## config.mk

```make
export PLATFORM = ihp-sg13g2
export DESIGN_NAME = wr_seq_gen
export DESIGN_NICKNAME = d
export VERILOG_FILES = /design/src/rtl/wr_seq_gen.sv
export SDC_FILE = /design/constraint.sdc
export NUM_CORES = 1
export LEC_CHECK = 0
export BUFFER_PORTS_ARGS = -buffer_cell sg13g2_buf_2
export CELL_PAD_IN_SITES_DETAIL_PLACEMENT = 0
export CELL_PAD_IN_SITES_GLOBAL_PLACEMENT = 1
export CORE_ASPECT_RATIO = 1.5
export CORE_MARGIN = 22
export CORE_UTILIZATION = 44
export DETAILED_ROUTE_END_ITERATION = 8
export PLACE_DENSITY = 0.8
export SLEW_MARGIN = 20
export SYNTH_ARGS = -nofsm -noshare
export SYNTH_HDL_FRONTEND = slang
export SYNTH_SLANG_ARGS = --single-unit
```

## constraint.sdc

```tcl
create_clock -name i_clk -period 4.05 [get_ports i_clk]
set_clock_uncertainty 0.05 [all_clocks]
set_input_delay 0.81 -clock i_clk [delete_from_list [all_inputs] [get_ports i_clk]]
set_output_delay 0.81 -clock i_clk [all_outputs]
set_load 0.1 [all_outputs]
```

## src/rtl/wr_seq_gen.sv

```systemverilog
// wr_seq_gen: write-sequence generator for an enable-gated downstream register.
// On an accepted start it emits `count` write strobes. Data starts at `base`
// and steps by `stride`, with `gap` idle cycles between writes. `hold` stalls
// the next write slot.
// Optional readback checker: define WR_SEQ_CHECK_EN to add i_q / o_mismatch.
//
// The state register holds the phase of the cycle currently visible on the
// outputs. All outputs are registered alongside it. A "write slot" is decided
// at the edge that enters a WRITE cycle, so hold is sampled at that edge.
module wr_seq_gen #(
    parameter int WIDTH = 32,
    parameter int CNT_W = 16,
    parameter int GAP_W = 8
) (
    input  logic             i_clk,
    input  logic             i_rst_n,
    input  logic             i_start,
    input  logic [WIDTH-1:0] i_base,
    input  logic [WIDTH-1:0] i_stride,
    input  logic [CNT_W-1:0] i_count,
    input  logic [GAP_W-1:0] i_gap,
    input  logic             i_hold,
`ifdef WR_SEQ_CHECK_EN
    input  logic [WIDTH-1:0] i_q,
    output logic             o_mismatch,
`endif
    output logic             o_en,
    output logic [WIDTH-1:0] o_d,
    output logic             o_busy,
    output logic             o_done
);

    typedef enum logic [1:0] {S_IDLE, S_WRITE, S_GAP, S_DONE} state_t;

    state_t           r_state, w_state_nxt;
    logic             r_en, w_en_nxt;
    logic [WIDTH-1:0] r_d, w_d_nxt;
    logic             r_busy, w_busy_nxt;
    logic             r_done, w_done_nxt;
    logic [WIDTH-1:0] r_cur, w_cur_nxt;
    logic [WIDTH-1:0] r_stride, w_stride_nxt;
    logic [CNT_W-1:0] r_rem, w_rem_nxt;
    logic [GAP_W-1:0] r_gap, w_gap_nxt;
    logic [GAP_W-1:0] r_gcnt, w_gcnt_nxt;

    // Write-slot request and its operands. In IDLE the operands come straight
    // from the inputs, so the first write lands in the first busy cycle.
    logic             w_slot;
    logic [WIDTH-1:0] w_slot_cur;
    logic [WIDTH-1:0] w_slot_stride;
    logic [CNT_W-1:0] w_slot_rem;

    // State and output registers; reset aborts any burst with no done pulse
    always_ff @(posedge i_clk or negedge i_rst_n) begin
        if (!i_rst_n) begin
            r_state  <= S_IDLE;
            r_en     <= 1'b0;
            r_d      <= '0;
            r_busy   <= 1'b0;
            r_done   <= 1'b0;
            r_cur    <= '0;
            r_stride <= '0;
            r_rem    <= '0;
            r_gap    <= '0;
            r_gcnt   <= '0;
        end else begin
            r_state  <= w_state_nxt;
            r_en     <= w_en_nxt;
            r_d      <= w_d_nxt;
            r_busy   <= w_busy_nxt;
            r_done   <= w_done_nxt;
            r_cur    <= w_cur_nxt;
            r_stride <= w_stride_nxt;
            r_rem    <= w_rem_nxt;
            r_gap    <= w_gap_nxt;
            r_gcnt   <= w_gcnt_nxt;
        end
    end

    // Next-state and next-output logic; r_rem counts writes still to issue
    always_comb begin
        w_state_nxt   = r_state;
        w_en_nxt      = 1'b0;
        w_d_nxt       = r_d;
        w_busy_nxt    = r_busy;
        w_done_nxt    = 1'b0;
        w_cur_nxt     = r_cur;
        w_stride_nxt  = r_stride;
        w_rem_nxt     = r_rem;
        w_gap_nxt     = r_gap;
        w_gcnt_nxt    = r_gcnt;
        w_slot        = 1'b0;
        w_slot_cur    = r_cur;
        w_slot_stride = r_stride;
        w_slot_rem    = r_rem;

        case (r_state)
            S_IDLE: begin
                w_busy_nxt = 1'b0;
                if (i_start) begin
                    w_busy_nxt   = 1'b1;
                    w_stride_nxt = i_stride;
                    w_gap_nxt    = i_gap;
                    w_cur_nxt    = i_base;
                    w_rem_nxt    = i_count;
                    if (i_count == '0) begin
                        w_state_nxt = S_DONE;
                        w_done_nxt  = 1'b1;
                    end else begin
                        w_slot        = 1'b1;
                        w_slot_cur    = i_base;
                        w_slot_stride = i_stride;
                        w_slot_rem    = i_count;
                    end
                end
            end
            S_WRITE: begin
                // r_en low here means the slot was held; retry it
                if (!r_en) begin
                    w_slot = 1'b1;
                end else if (r_rem == '0) begin
                    w_state_nxt = S_DONE;
                    w_done_nxt  = 1'b1;
                end else if (r_gap != '0) begin
                    w_state_nxt = S_GAP;
                    w_gcnt_nxt  = r_gap;
                end else begin
                    w_slot = 1'b1;
                end
            end
            S_GAP: begin
                if (r_gcnt == GAP_W'(1)) w_slot = 1'b1;
                else                     w_gcnt_nxt = r_gcnt - GAP_W'(1);
            end
            S_DONE: begin
                w_state_nxt = S_IDLE;
                w_busy_nxt  = 1'b0;
            end
            default: w_state_nxt = S_IDLE;
        endcase

        if (w_slot) begin
            w_state_nxt = S_WRITE;
            if (!i_hold) begin
                w_en_nxt  = 1'b1;
                w_d_nxt   = w_slot_cur;
                w_cur_nxt = w_slot_cur + w_slot_stride;
                w_rem_nxt = w_slot_rem - CNT_W'(1);
            end
        end
    end

    assign o_en   = r_en;
    assign o_d    = r_d;
    assign o_busy = r_busy;
    assign o_done = r_done;

`ifdef WR_SEQ_CHECK_EN
    logic [WIDTH-1:0] r_shadow;
    logic             r_armed;
    logic             r_mismatch;
    logic             w_start_acc;

    assign w_start_acc = (r_state == S_IDLE) && i_start;

    // Shadow follows what the downstream register should hold. Compare once a
    // write has landed in the current burst; the flag is sticky until start.
    always_ff @(posedge i_clk or negedge i_rst_n) begin
        if (!i_rst_n) begin
            r_shadow   <= '0;
            r_armed    <= 1'b0;
            r_mismatch <= 1'b0;
        end else begin
            if (r_en) r_shadow <= r_d;
            if (w_start_acc) begin
                r_armed    <= 1'b0;
                r_mismatch <= 1'b0;
            end else begin
                if (r_en) r_armed <= 1'b1;
                if (r_armed && (i_q != r_shadow)) r_mismatch <= 1'b1;
            end
        end
    end

    assign o_mismatch = r_mismatch;
`endif

endmodule
```

==> results of run 1 <==
-- area by class of cell --
type                    count  area [µm²]  area share, %
clock inverters             5        27.2          0.133
multi-input cells         953       10300           50.3
flip-flops and latches    133        6520           31.8
inverters                  44         240           1.17
clock buffers              49        1500           7.33
repair buffers            231        1920           9.36
-- logic make-up after synthesis --
family | after synthesis | share of synthesized area, %
XOR/XNOR | 92 | 7.45
buffers and inverters | 149 | 6.08
AO/OA/AOI/OAI | 331 | 18.1
flip-flops | 133 | 36.4
AND/OR/NAND/NOR | 405 | 19.3
multiplexers | 125 | 12.7
-- power groups by stage --
stage	clock, mW	combinational (mW)	sequential, mW
4_1_cts	1.69	3.81	3.11
2_1_floorplan	0	2.64	3.44
3_3_place_gp	0	3.76	3.11
3_5_place_dp	0	3.79	3.12
6_report	1.67	3.80	3.10
5_1_grt	1.75	4.17	3.18
-- worst max-delay path: cells and delay by family --
family / cells / cell delay (ns)
multiplexers: 1 / 0.17
AND/OR/NAND/NOR: 4 / 0.74
buffers and inverters: 3 / 0.38
AO/OA/AOI/OAI: 7 / 1.34
-- metal layers --
metal	wire length, µm	vias up	part of all wire [%]
Metal5	3	-	0.0076
Metal2	21600	4210	55
Metal4	1470	2	3.7
Metal1	-	4745	-
Metal3	16500	224	42
-- cells in the final DEF, fill, tap and decap left out, drive strengths merged --
cell type,netlist,final
a21o,20,20
a21oi,105,105
a221oi,17,17
a22oi,37,37
and2,31,31
and3,14,14
and4,3,3
buf,105,280
dfrbpq,133,133
inv,44,49
mux2,125,125
nand2,118,118
nand2b,8,8
nand3,31,31
nand3b,1,1
nand4,5,5
nor2,116,116
nor2b,7,7
nor3,32,32
nor4,9,9
o21ai,152,152
or2,19,19
or3,6,6
or4,5,5
xnor2,62,62
xor2,30,30
-- worst max-delay path by stage --
| stage | cells past startpoint | to |
|---|---|---|
| 2_1_floorplan | 17 | r_cur[31]$_DFF_PN0_ |
| 3_3_place_gp | 15 | r_cur[31]$_DFF_PN0_ |
| 3_5_place_dp | 15 | r_cur[30]$_DFF_PN0_ |
| 4_1_cts | 15 | r_cur[30]$_DFF_PN0_ |
| 5_1_grt | 15 | r_cur[30]$_DFF_PN0_ |
| 6_report | 15 | r_cur[31]$_DFF_PN0_ |
-- registers in the layout (all words and copies together) (netlist names) --
| name | cells |
|---|---|
| r_cur | 32 |
| r_gcnt | 8 |
| r_rem | 16 |
| r_gap | 8 |
| o_done | 1 |
| r_state | 2 |
| o_busy | 1 |
| r_stride | 32 |
| o_en | 1 |
| o_d | 32 |
==> metrics, run 1 <==
Die Y-Extent about 290 µm; sequential fraction of design power 36.2%; highest ir drop seen on vdd roughly 7.7 mV; number of max-fanout violations in the final report 1; worst hold path endpoint o_d[7]$_DFFE_PN0P_; starting density of the core between 40% and 50%; boundary pin count about 130; cell chain of the critical path buf_2 -> nor3_2 -> and2_1 -> a21oi_1 -> buf_4 -> buf_1 -> mux2_1 -> o21ai_1 -> a21oi_2 -> a21o_1 -> o21ai_1 -> nand2_2 -> a221oi_1 -> a21o_1 -> and3_1; headroom to the max-slew limit roughly 85%; CTS resizes 0; worst hold stages 2; Worst Tran Pin Value 0.368 ns; net count reported at finish about 1500; Max Slew Vio Count 0; Power Internal 5.43 mW; share of the core filled with cells ~51%; Slowest cell on crit path sg13g2_a221oi_1; net switching power figure approximately 3.1 mW; area post-placement approximately 19000 µm²; number of search-and-repair iterations in the first detailed-routing pass 4; unrepaired setup endpoints after global routing no; combinational cell fraction of total power approximately 44%; final std cells w/o fill around 1400; CP startpoint i_count[1]; kind of end point of the critical path register; class of the tightest hold or removal check reg2reg; final hold slack about 0.23 ns; Crit Path Class in2reg; busiest grt layer Metal2; startpoint of the worst-slack reg-to-reg timing path r_state[0]$_DFFE_PN0P_; setup total negative slack 0 ns; violated checks max-fanout violations; number of clock sinks seen by CTS between 100 and 150; FP Rows 65; CP Data Arrival Time around 3.4 ns; total track usage a little under 9%; share of the clock period used by the worst path about four fifths; Leakage Power roughly 1300 nW; detailed router's first-iteration violation count between 500 and 600; GR Layer Usage Metal4 less than 1%; overall power consumption roughly 8.6 mW; path depth of the worst reg2reg path 17; leading post-synthesis cells by instance count sg13g2_o21ai_1, sg13g2_dfrbpq_1, sg13g2_mux2_1; CTS hold repair buffers 0; area growth from synthesis to final layout 14.5%; max frequency just over 300 MHz; dpl ws 0.422 ns; number of warning messages in the yosys log 1; minimum period implied by the final worst setup slack 3.23 ns; final wirelength roughly 40000 µm; max incr delay on CP slightly below 0.3 ns; post-synthesis cell type with the largest combined area sg13g2_dfrbpq_1; most frequently used cell type in the post-synthesis netlist sg13g2_o21ai_1; Post-route DRC 0; Worst Setup Slack, final around 0.82 ns; Well Taps 0; post-detailed-placement half-perimeter wirelength between 30000 and 40000 µm; CTS tree done; Worst EP required 4.25 ns; GR Overflow Total 0; largest fanout on the critical path 8; clock slew seen by the registers of the worst setup and hold paths about 0.030 ns; vias in the first global route between 9000 and 10000; capture instance of the worst register-to-register path r_cur[31]$_DFF_PN0_; result of the run finished with violations; wire length of the first global-routing pass a little over 60000 µm; Antenna Diode Count 0; final routed wire length divided by cell count roughly 28 µm; Metal2 Resource Use GR between 20% and 30%; Inserted Clock Buffers 49; via total after detailed routing 9181; largest net degree at the start of global routing 17; Longest Clk Path Bufs 3; number of antenna violations at the first check in global routing 0; power share of the clock group between 10% and 20%; Gate Count Post-Synth 1235; Vias/cell around 6.5; Final Hold Viols 0; Pwr per Cell Area between 400 and 500 nW/µm²; CP Launch Type input port; clock latency on the worst-skew pair around 0.38 ns; count of buffers inserted at the top-level ports roughly 130; DIE AREA just over 60000 µm²; flop2flop setup slack approximately 1.0 ns; net count after synthesis 1327; maxcap violations 0; final count of negative-setup-slack endpoints 0; width of the die 209 µm; post-route ant nets 0; placer's final routability congestion estimate approximately 0.5; share of synthesized area occupied by flip-flops and latches ~36%; synthesized area per cell 14.5 µm²; number of distinct library cells after synthesis 36; Placed Instances around 1400; switching share of total power a little under two fifths; ratio of cells with drive above 1 in the final layout between 10% and 20%; GR Util Metal3 between 10% and 20%; number of fillers in the final layout approximately 2400; leading cell types by total area after synthesis sg13g2_dfrbpq_1, sg13g2_mux2_1, sg13g2_o21ai_1, sg13g2_a21oi_1, sg13g2_xnor2_1; buffers inserted during post-CTS setup optimization 0; Synth Flop Type sg13g2_dfrbpq_1; design area 20500 µm²; Root Buffer Master sg13g2_buf_8; synthesis-stage register bit count roughly 130; mapped cell area between 15000 and 20000 µm²; post-synth top area share between 30% and 40%; Core Area between 40000 and 50000 µm²; number of levels in the clock H-tree 5; hold path startpoint o_d[7]$_DFFE_PN0P_
No activity file was read; power rests on OpenSTA's default activity.
==> run 2: changes to the inputs <==
--- a/config.mk
+++ b/config.mk
@@ -5,14 +5,15 @@
 export SDC_FILE = /design/constraint.sdc
 export NUM_CORES = 1
 export LEC_CHECK = 0
+export ABC_AREA = 1
 export BUFFER_PORTS_ARGS = -buffer_cell sg13g2_buf_2
 export CELL_PAD_IN_SITES_DETAIL_PLACEMENT = 0
 export CELL_PAD_IN_SITES_GLOBAL_PLACEMENT = 1
 export CORE_ASPECT_RATIO = 1.5
 export CORE_MARGIN = 22
-export CORE_UTILIZATION = 44
+export CORE_UTILIZATION = 41
 export DETAILED_ROUTE_END_ITERATION = 8
-export PLACE_DENSITY = 0.8
+export PLACE_DENSITY = 0.81
 export SLEW_MARGIN = 20
 export SYNTH_ARGS = -nofsm -noshare
 export SYNTH_HDL_FRONTEND = slang
==> constraint.sdc (replaced) <==
create_clock -name i_clk -period 2.92 [get_ports i_clk]
set_clock_uncertainty 0.05 [all_clocks]
set_input_delay 0.584 -clock i_clk [delete_from_list [all_inputs] [get_ports i_clk]]
set_output_delay 0.584 -clock i_clk [all_outputs]
set_load 0.1 [all_outputs]
==> run 2 against run 1 <==
Compared with the run above:
- synthesized area decreased by 18%
- highest routed layer is now Metal4
- hold slack improved by 0.0011 ns
- cell area is 0.73% higher
- critical path depth increased by 28
- total power rose by 50%
- synthesized cell count down 11%
- register-to-register slack got worse by 1.7 ns
- worst setup slack got worse by 1.6 ns
- sequential share of layout area decreased by 0.23 points
- non-clock buffer count is 327 higher
- the flow finishes with violations (max-fanout violations, negative setup slack)
- largest cell class unchanged
- largest power group unchanged
- sequential power grew 28%
- sequential cell count unchanged
==> metrics, run 2 <==
result of the run finished with violations; violated checks max-fanout violations, negative setup slack; Power Internal 8.13 mW (+50%); synthesized area per cell 13.5 µm² (-7.1%); clock latency on the worst-skew pair 0.38 ns (about the same); CP Launch Type input port; design area 20700 µm² (+0.73%); share of the core filled with cells 58.0% (+7.3 points); number of antenna violations at the first check in global routing 0 (unchanged); share of synthesized area occupied by flip-flops and latches 44.2% (+7.8 points); cell class contributing the biggest share of worst-path delay buffers and inverters; Leakage Power 1060 nW (-21%); boundary pin count 127 (unchanged); Slowest cell on crit path sg13g2_xnor2_1; net count reported at finish 1750 (+16%); largest fanout on the critical path 8 (unchanged); number of warning messages in the yosys log 1 (unchanged); final routed wire length divided by cell count 23.0 µm (-18%); most frequently used cell type in the post-synthesis netlist sg13g2_nand2_1; post-detailed-placement half-perimeter wirelength 26100 µm (-16%); most numerous cell on the critical path sg13g2_buf_1; max frequency between 200 and 300 MHz; number of clock sinks seen by CTS 133 (unchanged); Synth Flop Type sg13g2_dfrbpq_1; synthesis-stage register bit count 133 (unchanged); GR Overflow Total 0 (unchanged); CTS tree done; ratio of cells with drive above 1 in the final layout 17.8% (+4.1 points); maxcap violations 0 (unchanged); max incr delay on CP 0.17 ns (-0.12 ns); starting density of the core 41.4% (-2.9 points); count of buffers inserted at the top-level ports 126 (unchanged); Final Hold Viols 0 (unchanged); detailed router's first-iteration violation count 492 (-1.8%); number of levels in the clock H-tree 5 (unchanged); FP Rows 61 (-6.2%); post-route ant nets 0 (unchanged); post-synthesis cell type with the largest combined area sg13g2_dfrbpq_1; final wirelength 38200 µm (-3.4%); vias in the first global route 9387 (+3.1%); sequential fraction of design power 30.8% (-5.4 points); Worst Setup Slack, final -0.775 ns (-1.59 ns); Worst Tran Pin Value 0.284 ns (-0.0837 ns); Worst EP required 3.11 ns (-1.14 ns); DIE AREA 55000 µm² (-9.6%); number of search-and-repair iterations in the first detailed-routing pass 4 (unchanged); number of distinct library cells after synthesis 29 (-19%); Post-route DRC 0 (unchanged); unrepaired setup endpoints after global routing yes; wire length of the first global-routing pass 59400 µm (-3.2%); placer's final routability congestion estimate 0.506 (-0.24%); critical path buffer and inverter count 34 (+31); Core Area 35600 µm² (-12%); largest net degree at the start of global routing 17 (unchanged); Gate Count Post-Synth 1095 (-11%); flop2flop setup slack -0.71 ns (-1.74 ns); via total after detailed routing 9083 (-1.1%); leading post-synthesis cells by instance count sg13g2_nand2_1, sg13g2_dfrbpq_1, sg13g2_inv_1; Longest Clk Path Bufs 3 (unchanged); commonest non-fill, non-tap cell in the layout sg13g2_buf_1; net count after synthesis 1187 (-11%); Root Buffer Master sg13g2_buf_8; power share of the clock group 18.1% (-1.4 points); Die Y-Extent 276 µm (-5.1%); number of max-fanout violations in the final report 1 (unchanged); leading cell types by total area after synthesis sg13g2_dfrbpq_1, sg13g2_nand2_1, sg13g2_o21ai_1, sg13g2_nor2_1, sg13g2_inv_1; top library cells by usage in the layout, fill and taps aside sg13g2_buf_1, sg13g2_nand2_1, sg13g2_inv_1, sg13g2_buf_2, sg13g2_dfrbpq_1; area post-placement 17600 µm² (-7.5%); switching share of total power 36.9% (+0.21 points); number of fillers in the final layout 2044 (-16%); minimum period implied by the final worst setup slack between 3 and 4 ns; Pwr per Cell Area 624 nW/µm² (+49%); Max Slew Vio Count 0 (unchanged); Well Taps 0 (unchanged); Crit Path Class in2reg; share of the clock period used by the worst path 127%; mapped cell area 14800 µm² (-18%); Inserted Clock Buffers 49 (unchanged); total track usage 9.32% (+0.64 points); width of the die 199 µm (-4.7%); net switching power figure 4.76 mW (+51%); clock slew seen by the registers of the worst setup and hold paths 0.03 ns (about the same); Vias/cell 5.47 (-16%); final count of negative-setup-slack endpoints 17 (+17); highest ir drop seen on vdd 13.3 mV (+74%); area growth from synthesis to final layout 40.1%; headroom to the max-slew limit 88.7% (+3.3 points); Antenna Diode Count 0 (unchanged); post-synth top area share 44.2% (+7.8 points); kind of end point of the critical path register; combinational cell fraction of total power 51.1% (+6.8 points); CP Data Arrival Time 3.89 ns (+0.46 ns); class of the tightest hold or removal check reg2reg
[run 2: changes by cell type in the layout (fill, tap and decap cells not counted), sizes merged, moves of 30 or more]
| cell | delta |
|---|---|
| o21ai | -33 |
| mux2 | -90 |
| inv | +92 |
| buf | +327 |
| xnor2 | -52 |
| nand3 | +30 |
| nand2 | +150 |
[run 2: cell families after synthesis]
logic type      share of synthesized area [%]
simple gates                             28.3
compound gates                           13.9
buf+inv                                  8.03
flops                                    44.2
mux                                      4.37
xor+xnor                                 1.28
[run 2: stage by stage]
stage	total power, mW	setup TNS (ns)	hold slack [ns]	setup slack, ns	std cells
global route	13.8	-13.02	0.249	-1.05	1661
CTS	12.7	-4.87	0.238	-0.350	1716
finish	12.9	-6.92	0.235	-0.775	1661
detailed placement	9.10	-11.86	0.230	-0.873	1440
floorplan	7.60	-2.38	0.218	-0.466	1095
global placement	8.99	-10.19	0.226	-0.778	1440
[run 2: path summary, 6_finish.rpt]
check                                       start                       to  depth (start not counted)
max                                    i_count[7]       r_cur[2]$_DFF_PN0_                         43
max in group asynchronous                 i_rst_n  r_stride[4]$_DFFE_PN0P_                          4
min                            o_d[9]$_DFFE_PN0P_       o_d[9]$_DFFE_PN0P_                          2
min reg2reg                    o_d[9]$_DFFE_PN0P_       o_d[9]$_DFFE_PN0P_                          2
min in group asynchronous                 i_rst_n      r_cur[26]$_DFF_PN0_                          1
max reg2reg                r_state[1]$_DFFE_PN0P_       r_cur[2]$_DFF_PN0_                         41
[run 2: per-layer routing]
layer   GRT usage (%)  up-vias  wire [µm]
Metal2           24.7     4067      21300
Metal4           1.00        0       2160
Metal1              -     4772          -
Metal5              0        -          0
Metal3           13.0      244      14800
[run 2: power by group through the flow]
stage / clock network (mW) / registers [mW] / logic (mW)
after global placement: 0 / 3.96 / 5.03
after CTS: 2.36 / 3.97 / 6.35
final: 2.34 / 3.97 / 6.59
after floorplan: 0 / 4.58 / 3.02
after global routing: 2.45 / 4.03 / 7.34
after detailed placement: 0 / 3.98 / 5.12
[run 2: repair_timing]
item,in CTS,in global routing
hold buffers,0,0
resized for setup,27,35
setup endpoints to repair,15,30
pin swaps,16,23
setup buffers,230,53
[run 2: tightest hold or removal path, stage by stage (launching register included)]
cell and delay (ns):
sg13g2_dfrbpq_1 0.17, sg13g2_nand2_1 0.04, sg13g2_o21ai_1 0.04
[run 2: final cells by class]
cell class                      instances  area, µm²  share of cell area, %
Clock inverter                          5       27.2                  0.132
Timing Repair Buffer                  558       4680                   22.7
Clock buffer                           49       1500                   7.28
Sequential cell                       133       6520                   31.5
Inverter                              136        749                   3.63
Multi-Input combinational cell        780       7190                   34.8
==> run 3: changes to the inputs <==
--- a/config.mk
+++ b/config.mk
@@ -14,6 +14,7 @@
 export CORE_UTILIZATION = 41
 export DETAILED_ROUTE_END_ITERATION = 8
 export PLACE_DENSITY = 0.81
+export SETUP_SLACK_MARGIN = 0.5
 export SLEW_MARGIN = 20
 export SYNTH_ARGS = -nofsm -noshare
 export SYNTH_HDL_FRONTEND = slang
==> run 3 against run 2 <==
Compared with the run above:
- the flow still finishes with violations (max-fanout violations, negative setup slack)
- critical path type unchanged
- clock power hardly changed
- critical endpoint is now r_cur[10]$_DFF_PN0_
- largest power group unchanged
- utilization is 0.92 points higher
- hold slack hardly changed
- highest routed layer is now Metal5
- critical path depth stayed put
- global-route usage is 0.49 points lower
==> metrics, run 3 (synthesis results as in run 2) <==
result of the run finished with violations; violated checks max-fanout violations, negative setup slack; number of levels in the clock H-tree 5 (unchanged); via total after detailed routing 9194 (+1.2%); unrepaired setup endpoints after global routing yes; Die Y-Extent 276 µm (unchanged); Root Buffer Master sg13g2_buf_8; Worst Tran Pin Value 0.252 ns (-0.0323 ns); count of buffers inserted at the top-level ports 126 (unchanged); path depth of the worst reg2reg path 40 (-2.4%); boundary pin count 127 (unchanged); FP Rows 61 (unchanged); CTS tree done; total track usage 8.82% (-0.49 points); Antenna Diode Count 0 (unchanged); busiest grt layer Metal2; max frequency 260 MHz (-4.0%); final routed wire length divided by cell count 22.1 µm (-4.0%); largest fanout on the critical path 8 (unchanged); number of clock sinks seen by CTS 133 (unchanged); CP Data Arrival Time 4.02 ns (+0.13 ns); dpl ws -0.969 ns (-0.0958 ns); placer's final routability congestion estimate 0.517 (+2.2%); final wirelength 37600 µm (-1.5%); worst hold stages 2 (unchanged); CTS hold repair buffers 0 (unchanged); clock slew seen by the registers of the worst setup and hold paths 0.02 ns (about the same); commonest non-fill, non-tap cell in the layout sg13g2_buf_1; largest net degree at the start of global routing 17 (unchanged); Final Hold Viols 0 (unchanged); GR Layer Usage Metal4 0.368% (-0.63 points); minimum period implied by the final worst setup slack 3.85 ns (+0.154 ns); Leakage Power 1040 nW (-1.7%); setup total negative slack -10.15 ns (-3.23 ns); net count reported at finish 1793 (+2.5%); Longest Clk Path Bufs 3 (unchanged); routed wl Metal4 2110 µm (-2.3%); GR Util Metal3 12.5% (-0.47 points); Metal3 Routed Length 14600 µm (-1.3%); class of the tightest hold or removal check reg2reg; number of max-fanout violations in the final report 1 (unchanged); Vias/cell 5.40 (-1.3%); flop2flop setup slack -0.84 ns (-0.13 ns); Max Slew Vio Count 0 (unchanged); share of the clock period used by the worst path 132% (+5.3 points); width of the die 199 µm (unchanged); starting density of the core 41.4% (unchanged); number of search-and-repair iterations in the first detailed-routing pass 5 (+1); final count of negative-setup-slack endpoints 21 (+4); post-route ant nets 0 (unchanged); detailed router's first-iteration violation count 572 (+16%); vias in the first global route 8906 (-5.1%); Worst Setup Slack, final -0.929 ns (-0.154 ns); Crit Path Class in2reg; GR Overflow Total 0 (unchanged); number of antenna violations at the first check in global routing 0 (unchanged); Pwr per Cell Area 619 nW/µm² (-0.71%); ratio of cells with drive above 1 in the final layout 20.1% (+2.3 points); design area 21000 µm² (+1.6%); wire length of the first global-routing pass 56500 µm (-4.8%); top library cells by usage in the layout, fill and taps aside sg13g2_buf_1, sg13g2_nand2_1, sg13g2_buf_2, sg13g2_inv_1, sg13g2_dfrbpq_1; headroom to the max-slew limit 90.0% (+1.3 points); Slowest cell on crit path sg13g2_nand3_1; CP Launch Type input port; Well Taps 0 (unchanged); Post-route DRC 0 (unchanged); routed length on Metal2 20900 µm (-1.6%); Inserted Clock Buffers 49 (unchanged); area growth from synthesis to final layout 42.3%; most numerous cell on the critical path sg13g2_buf_1; clock latency on the worst-skew pair 0.37 ns (about the same); highest ir drop seen on vdd 13.3 mV (-0.49%); kind of end point of the critical path register; DIE AREA 55000 µm² (unchanged); Metal2 Resource Use GR 23.7% (-1.0 points); max incr delay on CP 0.16 ns (about the same); Core Area 35600 µm² (unchanged); Worst EP required 3.09 ns (-0.02 ns); area post-placement 17700 µm² (+0.73%); share of the core filled with cells 58.9% (+0.92 points); maxcap violations 0 (unchanged); post-detailed-placement half-perimeter wirelength 26100 µm (about the same)
==> run 3: what timing repair did <==
action                                  CTS  global route
gates resized for setup                  34            53
setup buffers                           160            38
endpoints found under the setup margin   37            40
pin swaps                                15            19
==> run 3: stage by stage <==
step / instances / hold WS, ns / power [mW]
after floorplan: 1095 / 0.218 / 7.73
after global placement: 1452 / 0.227 / 9.08
after detailed placement: 1452 / 0.232 / 9.19
after CTS: 1666 / 0.239 / 12.4
after global routing: 1704 / 0.251 / 13.8
final: 1704 / 0.235 / 13.0
==> run 3: layer usage <==
| metal | up-vias | part of all wire [%] |
|---|---|---|
| Metal4 | 2 | 5.6 |
| Metal5 | - | 0.019 |
| Metal2 | 4019 | 56 |
| Metal3 | 304 | 39 |
| Metal1 | 4869 | - |
==> run 3: final cells by class <==
cell class / instances / area, µm²
multi-input combinational: 780 / 7240
timing repair buffer: 601 / 4950
inverter: 136 / 760
fill: 2025 / 14600
sequential: 133 / 6520
clock inverter: 5 / 27.2
clock buffer: 49 / 1500
==> run 3: where the power goes <==
group	switching [mW]	internal [mW]
logic	3.78	2.93
registers	0.270	3.70
clock network	0.698	1.63
==> run 3: path summary, 6_finish.rpt <==
path                                        start             endpoint
max reg2reg                r_state[1]$_DFFE_PN0P_  r_cur[10]$_DFF_PN0_
max                                    i_count[0]  r_cur[10]$_DFF_PN0_
min reg2reg                   o_d[14]$_DFFE_PN0P_  o_d[14]$_DFFE_PN0P_
max in group asynchronous                 i_rst_n  r_rem[11]$_DFF_PN0_
min in group asynchronous                 i_rst_n  o_d[14]$_DFFE_PN0P_
min                           o_d[14]$_DFFE_PN0P_  o_d[14]$_DFFE_PN0P_
==> run 3: worst max-delay path, delay by kind of cell <==
family	cells	cell delay [ns]
AOI/OAI and AO/OA	1	0.07
and+or+nand+nor	15	1.33
buffers and inverters	27	2.06
